This run uses the ASAP7 PDK with modified .lib files. The gates' delay, capacitance and power values were changed, so the results differ from those of the original ASAP7. The other PDK files (.lef, .gds, wire RC) are unchanged.

==> src/rtl/csr_def.sv <==
// csr_def: shared CSR definitions for the hardware performance counter bank.
//   - CSR address bases for machine counters, user shadows, mcountinhibit
//     and mhpmevent.
//   - mhpmevent field positions (selector [7:0], OF bit 31).
//   - cnt_t, the counter storage type. A package cannot take a parameter, so
//     cnt_t is sized to the widest legal counter. cnt_mask() gives the mask
//     for the width actually implemented, and every counter is held masked.
package csr_def;

  localparam logic [11:0] CSR_MCOUNTER_LO   = 12'hB00;  // mcycle/minstret/mhpmcounterN
  localparam logic [11:0] CSR_MCOUNTER_HI   = 12'hB80;  // ...h halves
  localparam logic [11:0] CSR_COUNTER_LO    = 12'hC00;  // read-only user shadows
  localparam logic [11:0] CSR_COUNTER_HI    = 12'hC80;
  localparam logic [11:0] CSR_MCOUNTINHIBIT = 12'h320;
  localparam logic [11:0] CSR_MHPMEVENT     = 12'h320;  // mhpmeventN = base + N (N >= 3)

  localparam int EVT_SEL_LSB = 0;
  localparam int EVT_SEL_W   = 8;
  localparam int EVT_OF_BIT  = 31;

  localparam int CNT_MAX_W = 64;
  typedef logic [CNT_MAX_W-1:0] cnt_t;

  function automatic cnt_t cnt_mask(input int w);
    return {CNT_MAX_W{1'b1}} >> (CNT_MAX_W - w);
  endfunction

endpackage

==> src/rtl/hpm_counter.sv <==
// hpm_counter: one machine counter with inhibit, increment, half-writes,
// wrap detection and an optional sticky overflow (OF) flag.
// Optional feature: HPM_OVERFLOW_IRQ_EN (OF flag present; otherwise of_o = 0).
// Ports:
//   clk, rst        clock, async active-high reset
//   inhibit_i       hold the count this cycle
//   inc_i           increment amount this cycle
//   we_lo_i/we_hi_i write wdata_i into the low/high 32-bit half
//   of_we_i         write of_wdata_i into OF
//   cnt_o           count value, zero above CNT_WIDTH
//   of_o            sticky overflow flag
module hpm_counter
  import csr_def::*;
#(
  parameter int CNT_WIDTH = 64,
  parameter int INC_W     = 2,
  parameter bit HAS_OF    = 1'b0
) (
  input  logic             clk,
  input  logic             rst,
  input  logic             inhibit_i,
  input  logic [INC_W-1:0] inc_i,
  input  logic             we_lo_i,
  input  logic             we_hi_i,
  input  logic [31:0]      wdata_i,
  input  logic             of_we_i,
  input  logic             of_wdata_i,
  output cnt_t             cnt_o,
  output logic             of_o
);

  localparam cnt_t MASK = cnt_mask(CNT_WIDTH);

  cnt_t             cnt_q, cnt_d;
  logic [CNT_MAX_W:0] sum;
  logic             wrap;

  // A write to either half takes the place of this cycle's increment, and
  // only touches the written half, so no carry crosses from the write.
  always_comb begin
    sum   = {1'b0, cnt_q} + {{(CNT_MAX_W+1-INC_W){1'b0}}, inc_i};
    cnt_d = cnt_q;
    wrap  = 1'b0;
    if (we_lo_i)
      cnt_d = {cnt_q[63:32], wdata_i} & MASK;
    else if (we_hi_i)
      cnt_d = {wdata_i, cnt_q[31:0]} & MASK;
    else if (!inhibit_i) begin
      cnt_d = sum[CNT_MAX_W-1:0] & MASK;
      // cnt_q never exceeds MASK, so any bit at or above CNT_WIDTH means wrap.
      wrap  = |(sum >> CNT_WIDTH);
    end
  end

  always_ff @(posedge clk or posedge rst)
    if (rst) cnt_q <= '0;
    else     cnt_q <= cnt_d;

  assign cnt_o = cnt_q;

`ifdef HPM_OVERFLOW_IRQ_EN
  logic of_q, of_d;

  // A wrap beats a software clear landing in the same cycle.
  always_comb begin
    of_d = of_q;
    if (of_we_i)         of_d = of_wdata_i;
    if (HAS_OF && wrap)  of_d = 1'b1;
  end

  always_ff @(posedge clk or posedge rst)
    if (rst) of_q <= 1'b0;
    else     of_q <= of_d;

  assign of_o = of_q;
`else
  logic unused_of;
  assign unused_of = of_we_i ^ of_wdata_i ^ wrap ^ HAS_OF;
  assign of_o      = 1'b0;
`endif

endmodule

==> src/rtl/hpm_counter_bank.sv <==
// hpm_counter_bank: mcycle, minstret and NUM_HPM programmable counters with
// mcountinhibit, mhpmevent selectors and a counter-overflow interrupt.
// Optional feature: HPM_OVERFLOW_IRQ_EN (mhpmevent OF bits and lcofi_irq).
// Ports:
//   clk, rst     clock, async active-high reset
//   csr_raddr    CSR read address; csr_rdata/csr_rhit are combinational
//   csr_waddr, csr_we, csr_wdata   CSR write port
//   retire_cnt   instructions retired this cycle (minstret increment)
//   events       per-cycle event pulses; selector k counts events[k-1]
//   lcofi_irq    registered OR of all OF bits
module hpm_counter_bank
  import csr_def::*;
#(
  parameter int NUM_HPM    = 4,
  parameter int CNT_WIDTH  = 64,
  parameter int NUM_EVENTS = 16,
  parameter int RETIRE_W   = 2
) (
  input  logic                            clk,
  input  logic                            rst,
  input  logic [11:0]                     csr_raddr,
  output logic [31:0]                     csr_rdata,
  output logic                            csr_rhit,
  input  logic [11:0]                     csr_waddr,
  input  logic                            csr_we,
  input  logic [31:0]                     csr_wdata,
  input  logic [$clog2(RETIRE_W+1)-1:0]   retire_cnt,
  input  logic [NUM_EVENTS-1:0]           events,
  output logic                            lcofi_irq
);

  localparam int NCNT = NUM_HPM + 2;
  localparam int RW   = $clog2(RETIRE_W + 1);
  // Implemented inhibit bits: CY (0), IR (2), HPM3..3+NUM_HPM-1.
  localparam logic [31:0] INH_MASK = 32'h5 | (((32'h1 << NUM_HPM) - 32'h1) << 3);

  // Counter slot g holds CSR index 0 (mcycle), 2 (minstret), then 3, 4, ...
  function automatic logic [11:0] slot_idx(input int g);
    return (g == 0) ? 12'd0 : 12'(g + 1);
  endfunction

  logic [31:0]     inh_q;
  logic [7:0]      sel_q [NUM_HPM];
  cnt_t            cnt   [NCNT];
  logic [NCNT-1:0] of;
  logic [255:0]    ev_pad;

  // Bit 0 is the "never count" slot, so ev_pad[sel] is the selected event
  // and any selector past NUM_EVENTS lands on a zero bit.
  assign ev_pad = 256'({events, 1'b0});

  always_ff @(posedge clk or posedge rst)
    if (rst)                                          inh_q <= '0;
    else if (csr_we && csr_waddr == CSR_MCOUNTINHIBIT) inh_q <= csr_wdata & INH_MASK;

  for (genvar h = 0; h < NUM_HPM; h++) begin : g_evt
    always_ff @(posedge clk or posedge rst)
      if (rst)
        sel_q[h] <= '0;
      else if (csr_we && csr_waddr == CSR_MHPMEVENT + 12'(h + 3))
        sel_q[h] <= csr_wdata[EVT_SEL_LSB +: EVT_SEL_W];
  end

  for (genvar g = 0; g < NCNT; g++) begin : g_cnt
    logic [RW-1:0] inc;
    logic          of_we;

    if (g == 0)      begin : g_cy assign inc = RW'(1);                   end
    else if (g == 1) begin : g_ir assign inc = retire_cnt;               end
    else             begin : g_hp assign inc = RW'(ev_pad[sel_q[g-2]]); end

    assign of_we = (g >= 2) && csr_we && (csr_waddr == CSR_MHPMEVENT + slot_idx(g));

    hpm_counter #(
      .CNT_WIDTH (CNT_WIDTH),
      .INC_W     (RW),
      .HAS_OF    (g >= 2)
    ) u_cnt (
      .clk        (clk),
      .rst        (rst),
      .inhibit_i  (inh_q[slot_idx(g)]),
      .inc_i      (inc),
      .we_lo_i    (csr_we && csr_waddr == CSR_MCOUNTER_LO + slot_idx(g)),
      .we_hi_i    (csr_we && csr_waddr == CSR_MCOUNTER_HI + slot_idx(g)),
      .wdata_i    (csr_wdata),
      .of_we_i    (of_we),
      .of_wdata_i (csr_wdata[EVT_OF_BIT]),
      .cnt_o      (cnt[g]),
      .of_o       (of[g])
    );
  end

  always_comb begin
    csr_rdata = '0;
    csr_rhit  = 1'b0;
    if (csr_raddr == CSR_MCOUNTINHIBIT) begin
      csr_rdata = inh_q;
      csr_rhit  = 1'b1;
    end
    for (int g = 0; g < NCNT; g++) begin
      if (csr_raddr == CSR_MCOUNTER_LO + slot_idx(g) ||
          csr_raddr == CSR_COUNTER_LO  + slot_idx(g)) begin
        csr_rdata = cnt[g][31:0];
        csr_rhit  = 1'b1;
      end
      if (csr_raddr == CSR_MCOUNTER_HI + slot_idx(g) ||
          csr_raddr == CSR_COUNTER_HI  + slot_idx(g)) begin
        csr_rdata = cnt[g][63:32];
        csr_rhit  = 1'b1;
      end
      if (g >= 2 && csr_raddr == CSR_MHPMEVENT + slot_idx(g)) begin
        csr_rdata                             = '0;
        csr_rdata[EVT_SEL_LSB +: EVT_SEL_W]   = sel_q[(g >= 2) ? g - 2 : 0];
        csr_rdata[EVT_OF_BIT]                 = of[g];
        csr_rhit                              = 1'b1;
      end
    end
  end

`ifdef HPM_OVERFLOW_IRQ_EN
  logic irq_q;
  always_ff @(posedge clk or posedge rst)
    if (rst) irq_q <= 1'b0;
    else     irq_q <= |of;
  assign lcofi_irq = irq_q;
`else
  logic unused_irq;
  assign unused_irq = |of;
  assign lcofi_irq  = 1'b0;
`endif

endmodule

==> config.mk <==
export PLATFORM = asap7
export DESIGN_NAME = hpm_counter_bank
export DESIGN_NICKNAME = d
export VERILOG_FILES = /design/src/rtl/csr_def.sv /design/src/rtl/hpm_counter.sv /design/src/rtl/hpm_counter_bank.sv
export SDC_FILE = /design/constraint.sdc
export NUM_CORES = 2
export LEC_CHECK = 0
export BC_NLDM_LIB_FILES = /design/modified/asap7sc7p5t_AO_RVT_FF_nldm_211120.lib /design/modified/asap7sc7p5t_INVBUF_RVT_FF_nldm_220122.lib /design/modified/asap7sc7p5t_OA_RVT_FF_nldm_211120.lib /design/modified/asap7sc7p5t_SIMPLE_RVT_FF_nldm_211120.lib /design/modified/asap7sc7p5t_SEQ_RVT_FF_nldm_220123.lib
export BUFFER_PORTS_ARGS = -buffer_cell BUFx2_ASAP7_75t_R
export CORE_MARGIN = 2.5
export CORE_UTILIZATION = 45
export CORNER = BC
export DETAILED_ROUTE_END_ITERATION = 8
export HOLD_SLACK_MARGIN = 2.0
export PLACE_DENSITY = 0.72
export SKIP_CTS_REPAIR_TIMING = 1
export SYNTH_ARGS = -nofsm -noshare
export SYNTH_HDL_FRONTEND = slang
export SYNTH_SLANG_ARGS = --single-unit
==> constraint.sdc <==
# times in ps, capacitances in fF
create_clock -name clk -period 2070 [get_ports clk]
set_input_delay 207 -clock clk [delete_from_list [all_inputs] [get_ports clk]]
set_output_delay 207 -clock clk [all_outputs]
set_load 2 [all_outputs]
==> asap7_excerpts/config.mk <==
# Excerpt of asap7/config.mk
# A value set with ?= is a default, which the design's own settings replace.
export DONT_USE_CELLS          = *x1p*_ASAP7* *xp*_ASAP7*
export DONT_USE_CELLS          += SDF* ICG*
export MIN_ROUTING_LAYER       ?= M2
export MIN_CLK_ROUTING_LAYER   ?= M4
export MAX_ROUTING_LAYER       ?= M7
==> asap7_excerpts/tech.lef <==
# Excerpt of asap7/lef/asap7_tech_1x_201209.lef
LAYER M2
  TYPE ROUTING ;
  DIRECTION HORIZONTAL ;
  WIDTH 0.018 ;
  PITCH 0.045 0.036 ;
END M2
LAYER M3
  TYPE ROUTING ;
  DIRECTION VERTICAL ;
  PITCH 0.036 ;
  WIDTH 0.018 ;
END M3
LAYER M4
  TYPE ROUTING ;
  DIRECTION HORIZONTAL ;
  PITCH 0.048 ;
  WIDTH 0.024 ;
END M4
LAYER M5
  TYPE ROUTING ;
  DIRECTION VERTICAL ;
  PITCH 0.048 ;
  WIDTH 0.024 ;
END M5
LAYER M6
  TYPE ROUTING ;
  DIRECTION HORIZONTAL ;
  PITCH 0.064 ;
  WIDTH 0.032 ;
END M6
LAYER M7
  TYPE ROUTING ;
  DIRECTION VERTICAL ;
  PITCH 0.064 ;
  WIDTH 0.032 ;
  TYPE ROUTING ;
  DIRECTION VERTICAL ;
END M7
# Excerpt of asap7/lef/asap7sc7p5t_28_R_1x_220121a.lef
SITE asap7sc7p5t
  CLASS CORE ;
  SIZE 0.054 BY 0.270 ;
END asap7sc7p5t
==> asap7_excerpts/setRC.tcl <==
# Excerpt of asap7/setRC.tcl
# kohm/um and fF/um, for estimates until the routed wires are extracted.
set_layer_rc -layer M2 -resistance 4.62311E-02 -capacitance 1.84542E-01
set_layer_rc -layer M3 -resistance 3.63251E-02 -capacitance 1.53955E-01
set_layer_rc -layer M4 -resistance 2.03083E-02 -capacitance 1.89434E-01
set_layer_rc -layer M5 -resistance 1.93005E-02 -capacitance 1.71593E-01
set_layer_rc -layer M6 -resistance 1.18619E-02 -capacitance 1.76146E-01
set_layer_rc -layer M7 -resistance 1.25311E-02 -capacitance 1.47030E-01
set_wire_rc -signal -resistance 3.23151E-02 -capacitance 1.73323E-01
set_wire_rc -clock -resistance 5.13971E-02 -capacitance 1.44549E-01
==> asap7_excerpts/modified/cells.lib <==
/* modified .lib (not the original values) */
/* An excerpt, not the whole library; the values are the modified ones that the flow read. Cells:
   for some kinds of gate, the type with the most instances after synthesis. It also covers part of
   the worst setup path after layout. Some of that path's arcs have their delay table, with only the
   index points near the path's slews and loads. Of an arc's conditions, only those that set its
   delay on the path are kept. The other tables are samples, cut to their first index points. Units
   and nominal conditions, the same in each file, are given once. Other cells, attributes and tables
   are omitted. */
/* /design/modified/asap7sc7p5t_AO_RVT_FF_nldm_211120.lib (modified) */
library (asap7sc7p5t_AO_RVT_FF_nldm_211120) {
  delay_model : table_lookup;
  capacitive_load_unit (1,ff);
  leakage_power_unit : "1pW";
  time_unit : "1ps";
  voltage_unit : "1V";
  input_threshold_pct_fall : 50;
  input_threshold_pct_rise : 50;
  nom_voltage : 0.77;
  output_threshold_pct_fall : 50;
  output_threshold_pct_rise : 50;
  slew_lower_threshold_pct_fall : 10;
  slew_lower_threshold_pct_rise : 10;
  slew_upper_threshold_pct_fall : 90;
  slew_upper_threshold_pct_rise : 90;
  lu_table_template (delay_template_7x7_x1) {
    variable_1 : input_net_transition;
    variable_2 : total_output_net_capacitance;
  }
  power_lut_template (power_template_7x7_x1) {
    variable_1 : input_transition_time;
    variable_2 : total_output_net_capacitance;
  }
  cell (AO21x1_ASAP7_75t_R) {
    area : 0.08748;
    leakage_power () {
      value : 68.8927;
    }
    pin (Y) {
      direction : output;
      function : "(A1 * A2) + (B)";
      max_capacitance : 46.08;
      timing () {
        related_pin : "A1";
        timing_sense : positive_unate;
        timing_type : combinational;
        cell_rise (delay_template_7x7_x1) {
          index_1 ("5, 10");
          index_2 ("0.72, 1.44, 2.88");
          values ( \
            "6.64497, 7.87082, 10.0665", \
            "7.11812, 8.34597, 10.5387" \
          );
        }
      }
      internal_power () {
        related_pin : "B";
        when : "(!A1 * !A2)";
        rise_power (power_template_7x7_x1) {
          index_1 ("5, 10");
          index_2 ("0.72, 1.44, 2.88");
          values ( \
            "0.107124, 0.112164, 0.116534", \
            "0.101981, 0.106127, 0.110651" \
          );
        }
      }
    }
    pin (A1) {
      direction : input;
      capacitance : 0.551807;
    }
    pin (A2) {
      direction : input;
      capacitance : 0.564414;
    }
    pin (B) {
      direction : input;
      capacitance : 0.564672;
    }
  }
}
/* /design/modified/asap7sc7p5t_INVBUF_RVT_FF_nldm_220122.lib (modified) */
library (asap7sc7p5t_INVBUF_RVT_FF_nldm_211120) {
  lu_table_template (delay_template_7x7_x1) {
    variable_1 : input_net_transition;
    variable_2 : total_output_net_capacitance;
  }
  cell (BUFx2_ASAP7_75t_R) {
    area : 0.0729;
    leakage_power () {
      value : 41.7497;
    }
    pin (Y) {
      direction : output;
      function : "A";
      max_capacitance : 92.16;
      timing () {
        related_pin : "A";
        timing_sense : positive_unate;
        timing_type : combinational;
        cell_fall (delay_template_7x7_x1) {
          index_1 ("5, 10, 20, 40");
          index_2 ("1.44, 2.88, 5.76, 11.52, 23.04");
          values ( \
            "8.84077, 10.2996, 12.8179, 17.3996, 26.2823", \
            "9.92178, 11.3818, 13.8807, 18.461, 27.3536", \
            "11.9847, 13.4504, 15.9511, 20.5036, 29.3913", \
            "15.1226, 16.6738, 19.2597, 23.872, 32.771" \
          );
        }
      }
    }
    pin (A) {
      direction : input;
      capacitance : 0.657828;
    }
  }
  cell (INVx1_ASAP7_75t_R) {
    area : 0.04374;
    leakage_power () {
      value : 19.2436;
    }
    pin (Y) {
      direction : output;
      function : "!A";
      max_capacitance : 46.08;
      timing () {
        related_pin : "A";
        timing_sense : negative_unate;
        timing_type : combinational;
        cell_rise (delay_template_7x7_x1) {
          index_1 ("20, 40, 80, 160");
          index_2 ("11.52, 23.04");
          values ( \
            "34.0663, 60.5028", \
            "40.375, 66.9172", \
            "52.5303, 79.1661", \
            "70.9252, 103.502" \
          );
        }
      }
    }
    pin (A) {
      direction : input;
      capacitance : 0.526461;
    }
  }
}
/* /design/modified/asap7sc7p5t_OA_RVT_FF_nldm_211120.lib (modified) */
library (asap7sc7p5t_OA_RVT_FF_nldm_211120) {
  lu_table_template (delay_template_7x7_x1) {
    variable_1 : input_net_transition;
    variable_2 : total_output_net_capacitance;
  }
  cell (OA21x2_ASAP7_75t_R) {
    area : 0.10206;
    leakage_power () {
      value : 111.289;
    }
    pin (Y) {
      direction : output;
      function : "(A1 * B) + (A2 * B)";
      max_capacitance : 92.16;
    }
    pin (A1) {
      direction : input;
      capacitance : 0.686376;
    }
    pin (A2) {
      direction : input;
      capacitance : 0.719824;
    }
    pin (B) {
      direction : input;
      capacitance : 0.706316;
    }
  }
  cell (OAI22x1_ASAP7_75t_R) {
    area : 0.1458;
    pin (Y) {
      direction : output;
      function : "(!A1 * !A2) + (!B1 * !B2)";
      max_capacitance : 46.08;
      timing () {
        related_pin : "B1";
        timing_sense : negative_unate;
        timing_type : combinational;
        when : "(A1 * !A2 * !B2)";
        cell_fall (delay_template_7x7_x1) {
          index_1 ("80, 160");
          index_2 ("0.72, 1.44");
          values ( \
            "7.86992, 9.26164", \
            "9.47741, 11.2641" \
          );
        }
      }
    }
    pin (A1) {
      direction : input;
      capacitance : 1.32938;
    }
    pin (A2) {
      direction : input;
      capacitance : 1.48206;
    }
    pin (B1) {
      direction : input;
      capacitance : 1.22587;
    }
    pin (B2) {
      direction : input;
      capacitance : 1.38668;
    }
  }
}
/* /design/modified/asap7sc7p5t_SIMPLE_RVT_FF_nldm_211120.lib (modified) */
library (asap7sc7p5t_SIMPLE_RVT_FF_nldm_250407) {
  lu_table_template (delay_template_7x7) {
    variable_1 : input_net_transition;
    variable_2 : total_output_net_capacitance;
  }
  power_lut_template (power_template_7x7) {
    variable_1 : input_transition_time;
    variable_2 : total_output_net_capacitance;
  }
  cell (AND3x1_ASAP7_75t_R) {
    area : 0.08748;
    cell_leakage_power : 59.9685;
    leakage_power () {
      value : 59.9685;
    }
    pin (Y) {
      direction : output;
      function : "(A * B * C)";
      max_capacitance : 46.08;
      timing () {
        related_pin : "A";
        timing_sense : positive_unate;
        timing_type : combinational;
        cell_rise (delay_template_7x7) {
          index_1 ("5, 10, 20");
          index_2 ("0.72, 1.44");
          values ( \
            "14.1103, 16.4036", \
            "15.2352, 17.5157", \
            "17.465, 19.7575" \
          );
        }
      }
    }
    pin (A) {
      direction : input;
      capacitance : 0.614123;
    }
    pin (B) {
      direction : input;
      capacitance : 0.5757;
    }
    pin (C) {
      direction : input;
      capacitance : 0.606692;
    }
  }
  cell (FAx1_ASAP7_75t_R) {
    area : 0.20412;
    cell_leakage_power : 139.613;
    leakage_power () {
      value : 139.613;
    }
    pin (CON) {
      direction : output;
      function : "(!A * !B) + (!A * !CI) + (!B * !CI)";
      max_capacitance : 46.08;
      timing () {
        related_pin : "A";
        timing_sense : negative_unate;
        timing_type : combinational;
        cell_rise (delay_template_7x7) {
          index_1 ("5, 10");
          index_2 ("0.72, 1.44, 2.88");
          values ( \
            "9.97273, 12.6565, 17.9649", \
            "10.9343, 13.627, 18.9512" \
          );
        }
      }
    }
    pin (SN) {
      direction : output;
      function : "(A * B * !CI) + (A * !B * CI) + (!A * B * CI) + (!A * !B * !CI)";
      max_capacitance : 46.08;
    }
    pin (A) {
      direction : input;
      capacitance : 2.22718;
    }
    pin (B) {
      direction : input;
      capacitance : 2.44376;
    }
    pin (CI) {
      direction : input;
      capacitance : 1.79991;
    }
  }
  cell (NAND2x1_ASAP7_75t_R) {
    area : 0.08748;
    cell_leakage_power : 67.181;
    leakage_power () {
      value : 67.181;
    }
    pin (Y) {
      direction : output;
      function : "(!A) + (!B)";
      max_capacitance : 46.08;
      timing () {
        related_pin : "A";
        timing_sense : negative_unate;
        timing_type : combinational;
        cell_rise (delay_template_7x7) {
          index_1 ("5, 10, 20");
          index_2 ("0.72, 1.44, 2.88");
          values ( \
            "5.04071, 6.34218, 8.87204", \
            "6.10609, 7.41533, 9.96242", \
            "7.9913, 9.54908, 12.1966" \
          );
        }
      }
    }
    pin (A) {
      direction : input;
      capacitance : 1.10056;
    }
    pin (B) {
      direction : input;
      capacitance : 1.10216;
    }
  }
  cell (NOR2x1_ASAP7_75t_R) {
    area : 0.08748;
    cell_leakage_power : 35.7809;
    leakage_power () {
      value : 35.7809;
    }
    pin (Y) {
      direction : output;
      function : "(!A * !B)";
      max_capacitance : 46.08;
      timing () {
        related_pin : "A";
        timing_sense : negative_unate;
        timing_type : combinational;
        cell_rise (delay_template_7x7) {
          index_1 ("5, 10, 20");
          index_2 ("0.72, 1.44, 2.88");
          values ( \
            "3.5695, 4.56331, 6.50707", \
            "4.21066, 5.23619, 7.18968", \
            "5.03668, 6.2594, 8.43003" \
          );
        }
      }
    }
    pin (A) {
      direction : input;
      capacitance : 0.871552;
    }
    pin (B) {
      direction : input;
      capacitance : 0.883352;
    }
  }
  cell (OR2x2_ASAP7_75t_R) {
    area : 0.08748;
    pin (Y) {
      direction : output;
      function : "(A) + (B)";
      max_capacitance : 92.16;
      timing () {
        related_pin : "A";
        timing_sense : positive_unate;
        timing_type : combinational;
        cell_rise (delay_template_7x7) {
          index_1 ("80, 160");
          index_2 ("11.52, 23.04, 46.08");
          values ( \
            "42.9087, 58.0722, 88.2467", \
            "50.7055, 65.7681, 95.9277" \
          );
        }
      }
    }
    pin (A) {
      direction : input;
      capacitance : 0.660237;
    }
    pin (B) {
      direction : input;
      capacitance : 0.657848;
    }
  }
  cell (OR3x1_ASAP7_75t_R) {
    area : 0.08748;
    cell_leakage_power : 43.684;
    leakage_power () {
      value : 43.684;
    }
    pin (Y) {
      direction : output;
      function : "(A) + (B) + (C)";
      max_capacitance : 46.08;
      internal_power () {
        related_pin : "C";
        rise_power (power_template_7x7) {
          index_1 ("5, 10, 20");
          index_2 ("0.72, 1.44, 2.88");
          values ( \
            "0.317517, 0.327908, 0.336436", \
            "0.309612, 0.317875, 0.327661", \
            "0.302198, 0.309586, 0.318693" \
          );
        }
      }
    }
    pin (A) {
      direction : input;
      capacitance : 0.751749;
    }
    pin (B) {
      direction : input;
      capacitance : 0.705165;
    }
    pin (C) {
      direction : input;
      capacitance : 0.743208;
    }
  }
  cell (OR4x1_ASAP7_75t_R) {
    area : 0.10206;
    pin (Y) {
      direction : output;
      function : "(A) + (B) + (C) + (D)";
      max_capacitance : 46.08;
      timing () {
        related_pin : "A";
        timing_sense : positive_unate;
        timing_type : combinational;
        cell_fall (delay_template_7x7) {
          index_1 ("10, 20");
          index_2 ("1.44, 2.88, 5.76, 11.52");
          values ( \
            "25.3716, 30.0233, 37.8633, 51.844", \
            "28.0354, 32.6824, 40.5288, 54.5096" \
          );
        }
      }
      timing () {
        related_pin : "B";
        timing_sense : positive_unate;
        timing_type : combinational;
        cell_rise (delay_template_7x7) {
          index_1 ("40, 80, 160, 320");
          index_2 ("0.72, 1.44");
          values ( \
            "16.9036, 19.0151", \
            "20.1333, 22.31", \
            "23.3744, 25.7415", \
            "25.1976, 27.9327" \
          );
        }
      }
    }
    pin (A) {
      direction : input;
      capacitance : 0.755469;
    }
    pin (B) {
      direction : input;
      capacitance : 0.705692;
    }
    pin (C) {
      direction : input;
      capacitance : 0.704184;
    }
    pin (D) {
      direction : input;
      capacitance : 0.725009;
    }
  }
  cell (OR5x1_ASAP7_75t_R) {
    area : 0.11664;
    pin (Y) {
      direction : output;
      function : "(A) + (B) + (C) + (D) + (E)";
      max_capacitance : 46.08;
      timing () {
        related_pin : "B";
        timing_sense : positive_unate;
        timing_type : combinational;
        cell_fall (delay_template_7x7) {
          index_1 ("5, 10, 20");
          index_2 ("1.44, 2.88, 5.76");
          values ( \
            "30.4903, 35.5834, 43.9921", \
            "31.4282, 36.5307, 44.9385", \
            "33.4804, 38.5688, 46.9943" \
          );
        }
      }
    }
    pin (A) {
      direction : input;
      capacitance : 0.652441;
    }
    pin (B) {
      direction : input;
      capacitance : 0.60085;
    }
    pin (C) {
      direction : input;
      capacitance : 0.598545;
    }
    pin (D) {
      direction : input;
      capacitance : 0.599012;
    }
    pin (E) {
      direction : input;
      capacitance : 0.645896;
    }
  }
  cell (TIEHIx1_ASAP7_75t_R) {
    area : 0.04374;
    cell_leakage_power : 0.761064;
    leakage_power () {
      value : 0.761064;
    }
    pin (H) {
      direction : output;
      function : "1";
    }
  }
  cell (XOR2x2_ASAP7_75t_R) {
    area : 0.16038;
    cell_leakage_power : 74.1284;
    leakage_power () {
      value : 74.1284;
    }
    pin (Y) {
      direction : output;
      function : "(A * !B) + (!A * B)";
      max_capacitance : 92.16;
      timing () {
        related_pin : "A";
        timing_sense : non_unate;
        timing_type : combinational;
        cell_rise (delay_template_7x7) {
          index_1 ("5, 10");
          index_2 ("1.44, 2.88, 5.76");
          values ( \
            "16.4296, 18.2684, 21.3985", \
            "17.4733, 19.315, 22.4444" \
          );
        }
      }
    }
    pin (A) {
      direction : input;
      capacitance : 0.906202;
    }
    pin (B) {
      direction : input;
      capacitance : 0.984383;
    }
  }
}
/* /design/modified/asap7sc7p5t_SEQ_RVT_FF_nldm_220123.lib (modified) */
library (asap7sc7p5t_SEQ_RVT_FF_nldm_220123) {
  lu_table_template (delay_template_7x7) {
    variable_1 : input_net_transition;
    variable_2 : total_output_net_capacitance;
  }
  power_lut_template (passive_power_template_7x1) {
    variable_1 : input_transition_time;
  }
  cell (DFFASRHQNx1_ASAP7_75t_R) {
    area : 0.37908;
    leakage_power () {
      value : 102.962;
    }
    pin (QN) {
      direction : output;
      function : "IQN";
      max_capacitance : 46.08;
      timing () {
        related_pin : "CLK";
        timing_sense : non_unate;
        timing_type : rising_edge;
        cell_rise (delay_template_7x7) {
          index_1 ("5, 10, 20");
          index_2 ("0.72, 1.44");
          values ( \
            "25.4913, 27.9283", \
            "26.5367, 28.9807", \
            "28.4051, 30.8493" \
          );
        }
      }
    }
    pin (CLK) {
      direction : input;
      capacitance : 0.523278;
      internal_power () {
        when : "(!D * !RESETN * !SETN * !QN)";
        rise_power (passive_power_template_7x1) {
          index_1 ("5, 10, 20");
          values ( \
            "0.237495, 0.234059, 0.23073" \
          );
        }
      }
    }
    pin (D) {
      direction : input;
      capacitance : 0.648366;
    }
    pin (RESETN) {
      direction : input;
      capacitance : 0.835025;
    }
    pin (SETN) {
      direction : input;
      capacitance : 1.21104;
    }
    ff (IQN,IQNN) {
      clear : "!SETN";
      clocked_on : "CLK";
      next_state : "!D";
      preset : "!RESETN";
    }
  }
}
The following results are with the modified .lib, not the original.
== Cells and area after synthesis, for the excerpt's cell types ==
Instances and area
  DFFASRHQNx1: count 422, area of all instances 159.972 µm²
  AO21x1: count 369, area of all instances 32.280 µm²
  OR3x1: count 292, area of all instances 25.544 µm²
  BUFx2: count 287, area of all instances 20.922 µm²
  INVx1: count 243, area of all instances 10.629 µm²
  OR4x1: count 180, area of all instances 18.371 µm²
  NOR2x1: count 175, area of all instances 15.309 µm²
  OA21x2: count 167, area of all instances 17.044 µm²
  AND3x1: count 131, area of all instances 11.460 µm²
  OR5x1: count 129, area of all instances 15.047 µm²
  NAND2x1: count 117, area of all instances 10.235 µm²
  OR2x2: count 105, area of all instances 9.185 µm²
  XOR2x2: count 94, area of all instances 15.076 µm²
  OAI22x1: count 65, area of all instances 9.477 µm²
  FAx1: count 1, area of all instances 0.204 µm²
  TIEHIx1: count 1, area of all instances 0.044 µm²
  types not in the excerpt (29): count 841, area of all instances 109.685 µm²
  all cells: count 3619, area of all instances 480.484 µm²

== Cell delays on the worst setup path of the routed design ==
Extracted parasitics: loads include the wires, and delays are computed at the effective capacitance, not at the whole load.
Start of the path
  path kind: input to output
  input arrival: 207.0 ps
Arc by arc
  BUFx2: timing arc A -> Y, transitions fall -> fall, wire delay to the input 0.1 ps, input transition 0.3 ps, load 18.28 fF, cell delay 15.1 ps
  INVx1: timing arc A -> Y, transitions fall -> rise, wire delay to the input 5.7 ps, input transition 40.3 ps, load 15.88 fF, cell delay 46.7 ps
  OR4x1: timing arc B -> Y, transitions rise -> rise, wire delay to the input 1.3 ps, input transition 94.0 ps, load 0.78 fF, cell delay 20.9 ps
  AO21x1: timing arc B -> Y, transitions rise -> rise, wire delay to the input 0.1 ps, input transition 8.8 ps, load 37.03 fF, cell delay 43.0 ps
  OR2x2: timing arc A -> Y, transitions rise -> rise, wire delay to the input 25.1 ps, input transition 152.3 ps, load 25.05 fF, cell delay 64.8 ps
  OAI22x1: timing arc B1 -> Y, transitions rise -> fall, wire delay to the input 1.7 ps, input transition 84.0 ps, load 1.07 fF, cell delay 8.6 ps
  OR5x1: timing arc B -> Y, transitions fall -> fall, wire delay to the input 0.2 ps, input transition 11.0 ps, load 1.49 fF, cell delay 31.7 ps
  OR4x1: timing arc A -> Y, transitions fall -> fall, wire delay to the input 0.2 ps, input transition 15.6 ps, load 3.26 fF, cell delay 32.3 ps
  BUFx2: timing arc A -> Y, transitions fall -> fall, wire delay to the input 0.7 ps, input transition 23.4 ps, load 2.51 fF, cell delay 13.4 ps
At the end point
  arrival time: 519.0 ps
  data required time: 1863.0 ps
  slack: 1344.0 ps

The following results are with the modified .lib, not the original.
==> out/results.ini <==
[final_layout]
layoutNonFillerInstCount = 4224
drive_gt1_share_pct = 22.6
multiInputGateArea_um2 = 289
n_fill_cell = 5395
regArea_um2 = 160
utilization_pct = 48.0
syn_to_final_growth_pct = 5.67
antenna_cells = 0
nets = 3984

[power]
p_leak_uw = 0.216
vdd_ir_drop_max_v = 0.000833
power_per_cell_area_mw_per_mm2 = 1050

[cts]
cts_root_buf = BUFx8
clk_pin_slew_ps = 10
clock_sinks = 422
numCtsBuffers = 23
clockBufferDepth = 3
cts_tree = done
insertion_delay_ps = 57
htreeDepth = 1

[worst_setup_path]
critical_path_required_ps = 1863
slowest_delay_ps = 65
cp.arrival_ps = 519
crit_fanout = 41
end_kind = primary output
critPathKind = input pin to primary output
worst_setup_path_start_kind = input pin
reg2regPathDepth = 10
worst_path_max_delay_cell = OR2x2
cp_cell_sequence = BUFx2 > INVx1 > OR4x1 > AO21x1 > OR2x2 > OAI22x1 > OR5x1 > OR4x1 > BUFx2

[floorplan]
die_w_um = 37.7
die-area_mm2 = 0.00142
io_pins = 111
start_util_pct = 45.5
num_rows = 120
die_h_um = 37.7
core_mm2 = 0.00106

[placement]
portBuffers = 109
gp_congestion = 0.735
hpwl_um = 13400
dp_cells = 4181

[yosys]
ys_seq_elements = 422
synth_cell_types = 45
netlist_area_um2 = 480
ys_seq_area_share_pct = 33.3
yosysWarnings = 1
synth_area_per_cell_um2 = 0.133
ys.flop_type = DFFASRHQNx1
syn_inst = 3619
synthArstFlopShare_pct = 100

[global_routing]
grt_max_degree = 111
grt_pass1_wl_um = 24900
grt_usage_pct = 14.5
grt-ovfl-total = 0
grt_pass1_vias = 35115

[route]
post-route-drc-count = 0
vias = 44158
wl_m2_um = 4940
wl_m4_um = 3770
dr.pass1.iters = 6
wl_m3_um = 8420
vias_per_cell = 10.5
wirelength_um = 18400
wl_per_cell_um = 4.36
first_iter_violations = 1789
ant_nets = 0

[sta]
slew_headroom_pct = -3.07
hold_ws_ps = 28.6
tightest_slew_ps = 330
finalSetupTns_ps = 0
timing.fmax_mhz = 1380
post-route-period-util_pct = 35.1
setup_viol = 0
hold_viol = 0
rsz0062_at_grt = false
maxSlewViolCount = 36
period_needed_ps = 726
skew_ps = 9.95

[job]
timing.max_cap.violations = 0

[run_status]
status = finished with violations
violations = slew limit

[hold_path]
hp-class = flip-flop to flip-flop
worstHoldPathCells = 1

## placed cells by master, fill, tap and decap left out, types with 28 or more instances in the layout
cell | netlist | layout
OA22x2 | 40 | 40
OR3x1 | 292 | 291
OR4x1 | 180 | 180
OA211x2 | 93 | 93
OR5x1 | 129 | 129
AND5x1 | 28 | 28
XNOR2x2 | 29 | 29
AO32x1 | 58 | 58
AND3x1 | 131 | 131
OAI22x1 | 65 | 65
BUFx2 | 287 | 109
XOR2x2 | 94 | 94
INVx1 | 243 | 244
OAI21x1 | 102 | 102
OA21x2 | 167 | 167
AO21x1 | 369 | 369
AND2x2 | 67 | 67
AO22x1 | 50 | 50
AOI21x1 | 64 | 64
NAND2x1 | 117 | 117
TIEHIx1 | 1 | 422
AOI22x1 | 64 | 64
OA222x2 | 49 | 49
OA33x2 | 37 | 37
OR2x2 | 105 | 105
AND4x1 | 52 | 52
DFFASRHQNx1 | 422 | 422
NOR2x1 | 175 | 175
## final timing paths
path / start / endpoint / slack, ps
setup / recovery: csr_raddr[7] / csr_rdata[2] / 1344
hold / removal: g_cnt[4].u_cnt.cnt_o[34] / g_cnt[4].u_cnt.cnt_o[34] / 29
setup reg to reg: g_cnt[1].u_cnt.cnt_o[1] / g_cnt[1].u_cnt.cnt_o[63] / 1723
hold reg to reg: g_cnt[4].u_cnt.cnt_o[34] / g_cnt[4].u_cnt.cnt_o[34] / 29
max in group asynchronous: rst / g_cnt[5].u_cnt.cnt_o[48] / 1716
min in group asynchronous: rst / g_cnt[2].u_cnt.cnt_o[37] / 174
## Yosys cell counts (67+ instances only)
library cell	n	area share, %
DFFASRHQNx1	422	33
AO21x1	369	6.7
OR3x1	292	5.3
BUFx2	287	4.4
INVx1	243	2.2
OR4x1	180	3.8
NOR2x1	175	3.2
OA21x2	167	3.5
AND3x1	131	2.4
OR5x1	129	3.1
NAND2x1	117	2.1
OR2x2	105	1.9
OAI21x1	102	2.5
XOR2x2	94	3.1
OA211x2	93	2.3
AND2x2	67	1.2
## final cells by class
| class | count | area share [%] |
|---|---|---|
| clock buffer | 35 | 1.85 |
| clock inverter | 7 | 0.316 |
| inverter | 243 | 2.10 |
| multi-input combinational | 2663 | 56.8 |
| sequential | 422 | 31.5 |
| tap | 301 | 1.73 |
| tie | 423 | 3.64 |
| timing repair buffer | 130 | 2.01 |
## flip-flops by register name, summed over array words and instances (netlist names)
register and flops:
sel_q 32, g_cnt.u_cnt.cnt_o 384, inh_q 6
## routing by layer
layer,up-vias,track usage (%),part of all wire (%)
M2,23834,29.8,27
M1,13899,-,-
M5,80,5.64,6.7
M6,0,0,0.37
M3,5526,28.1,46
M7,-,0,0
M4,819,7.90,20
## metrics by stage
stage	setup WS [ps]	instance area (µm²)	power [µW]
2_1_floorplan	1100	499	253
3_3_place_gp	1367	496	272
3_5_place_dp	1364	496	273
4_1_cts	1364	507	526
5_1_grt	1344	508	539
6_report	1344	508	532
## where the power goes
part | internal (µW) | switching [µW] | leakage [µW]
Combinational | 30.9 | 52.5 | 0.186
Sequential | 167 | 22.3 | 0.0259
Clock | 134 | 125 | 0.00482
Total | 332 | 199 | 0.216
## critical path, delay by kind of cell
family / cells / cell delay [ps]
simple gates: 4 / 150
buf+inv: 3 / 75
compound gates: 2 / 52
## kinds of logic after synthesis
family	synth area share [%]
fa+ha+maj	0.0425
compound gates	29.8
other cells	0.0182
xor+xnor	4.11
flops	33.3
simple gates	26.1
buf+inv	6.63
Power figures use the tool's default switching activity.
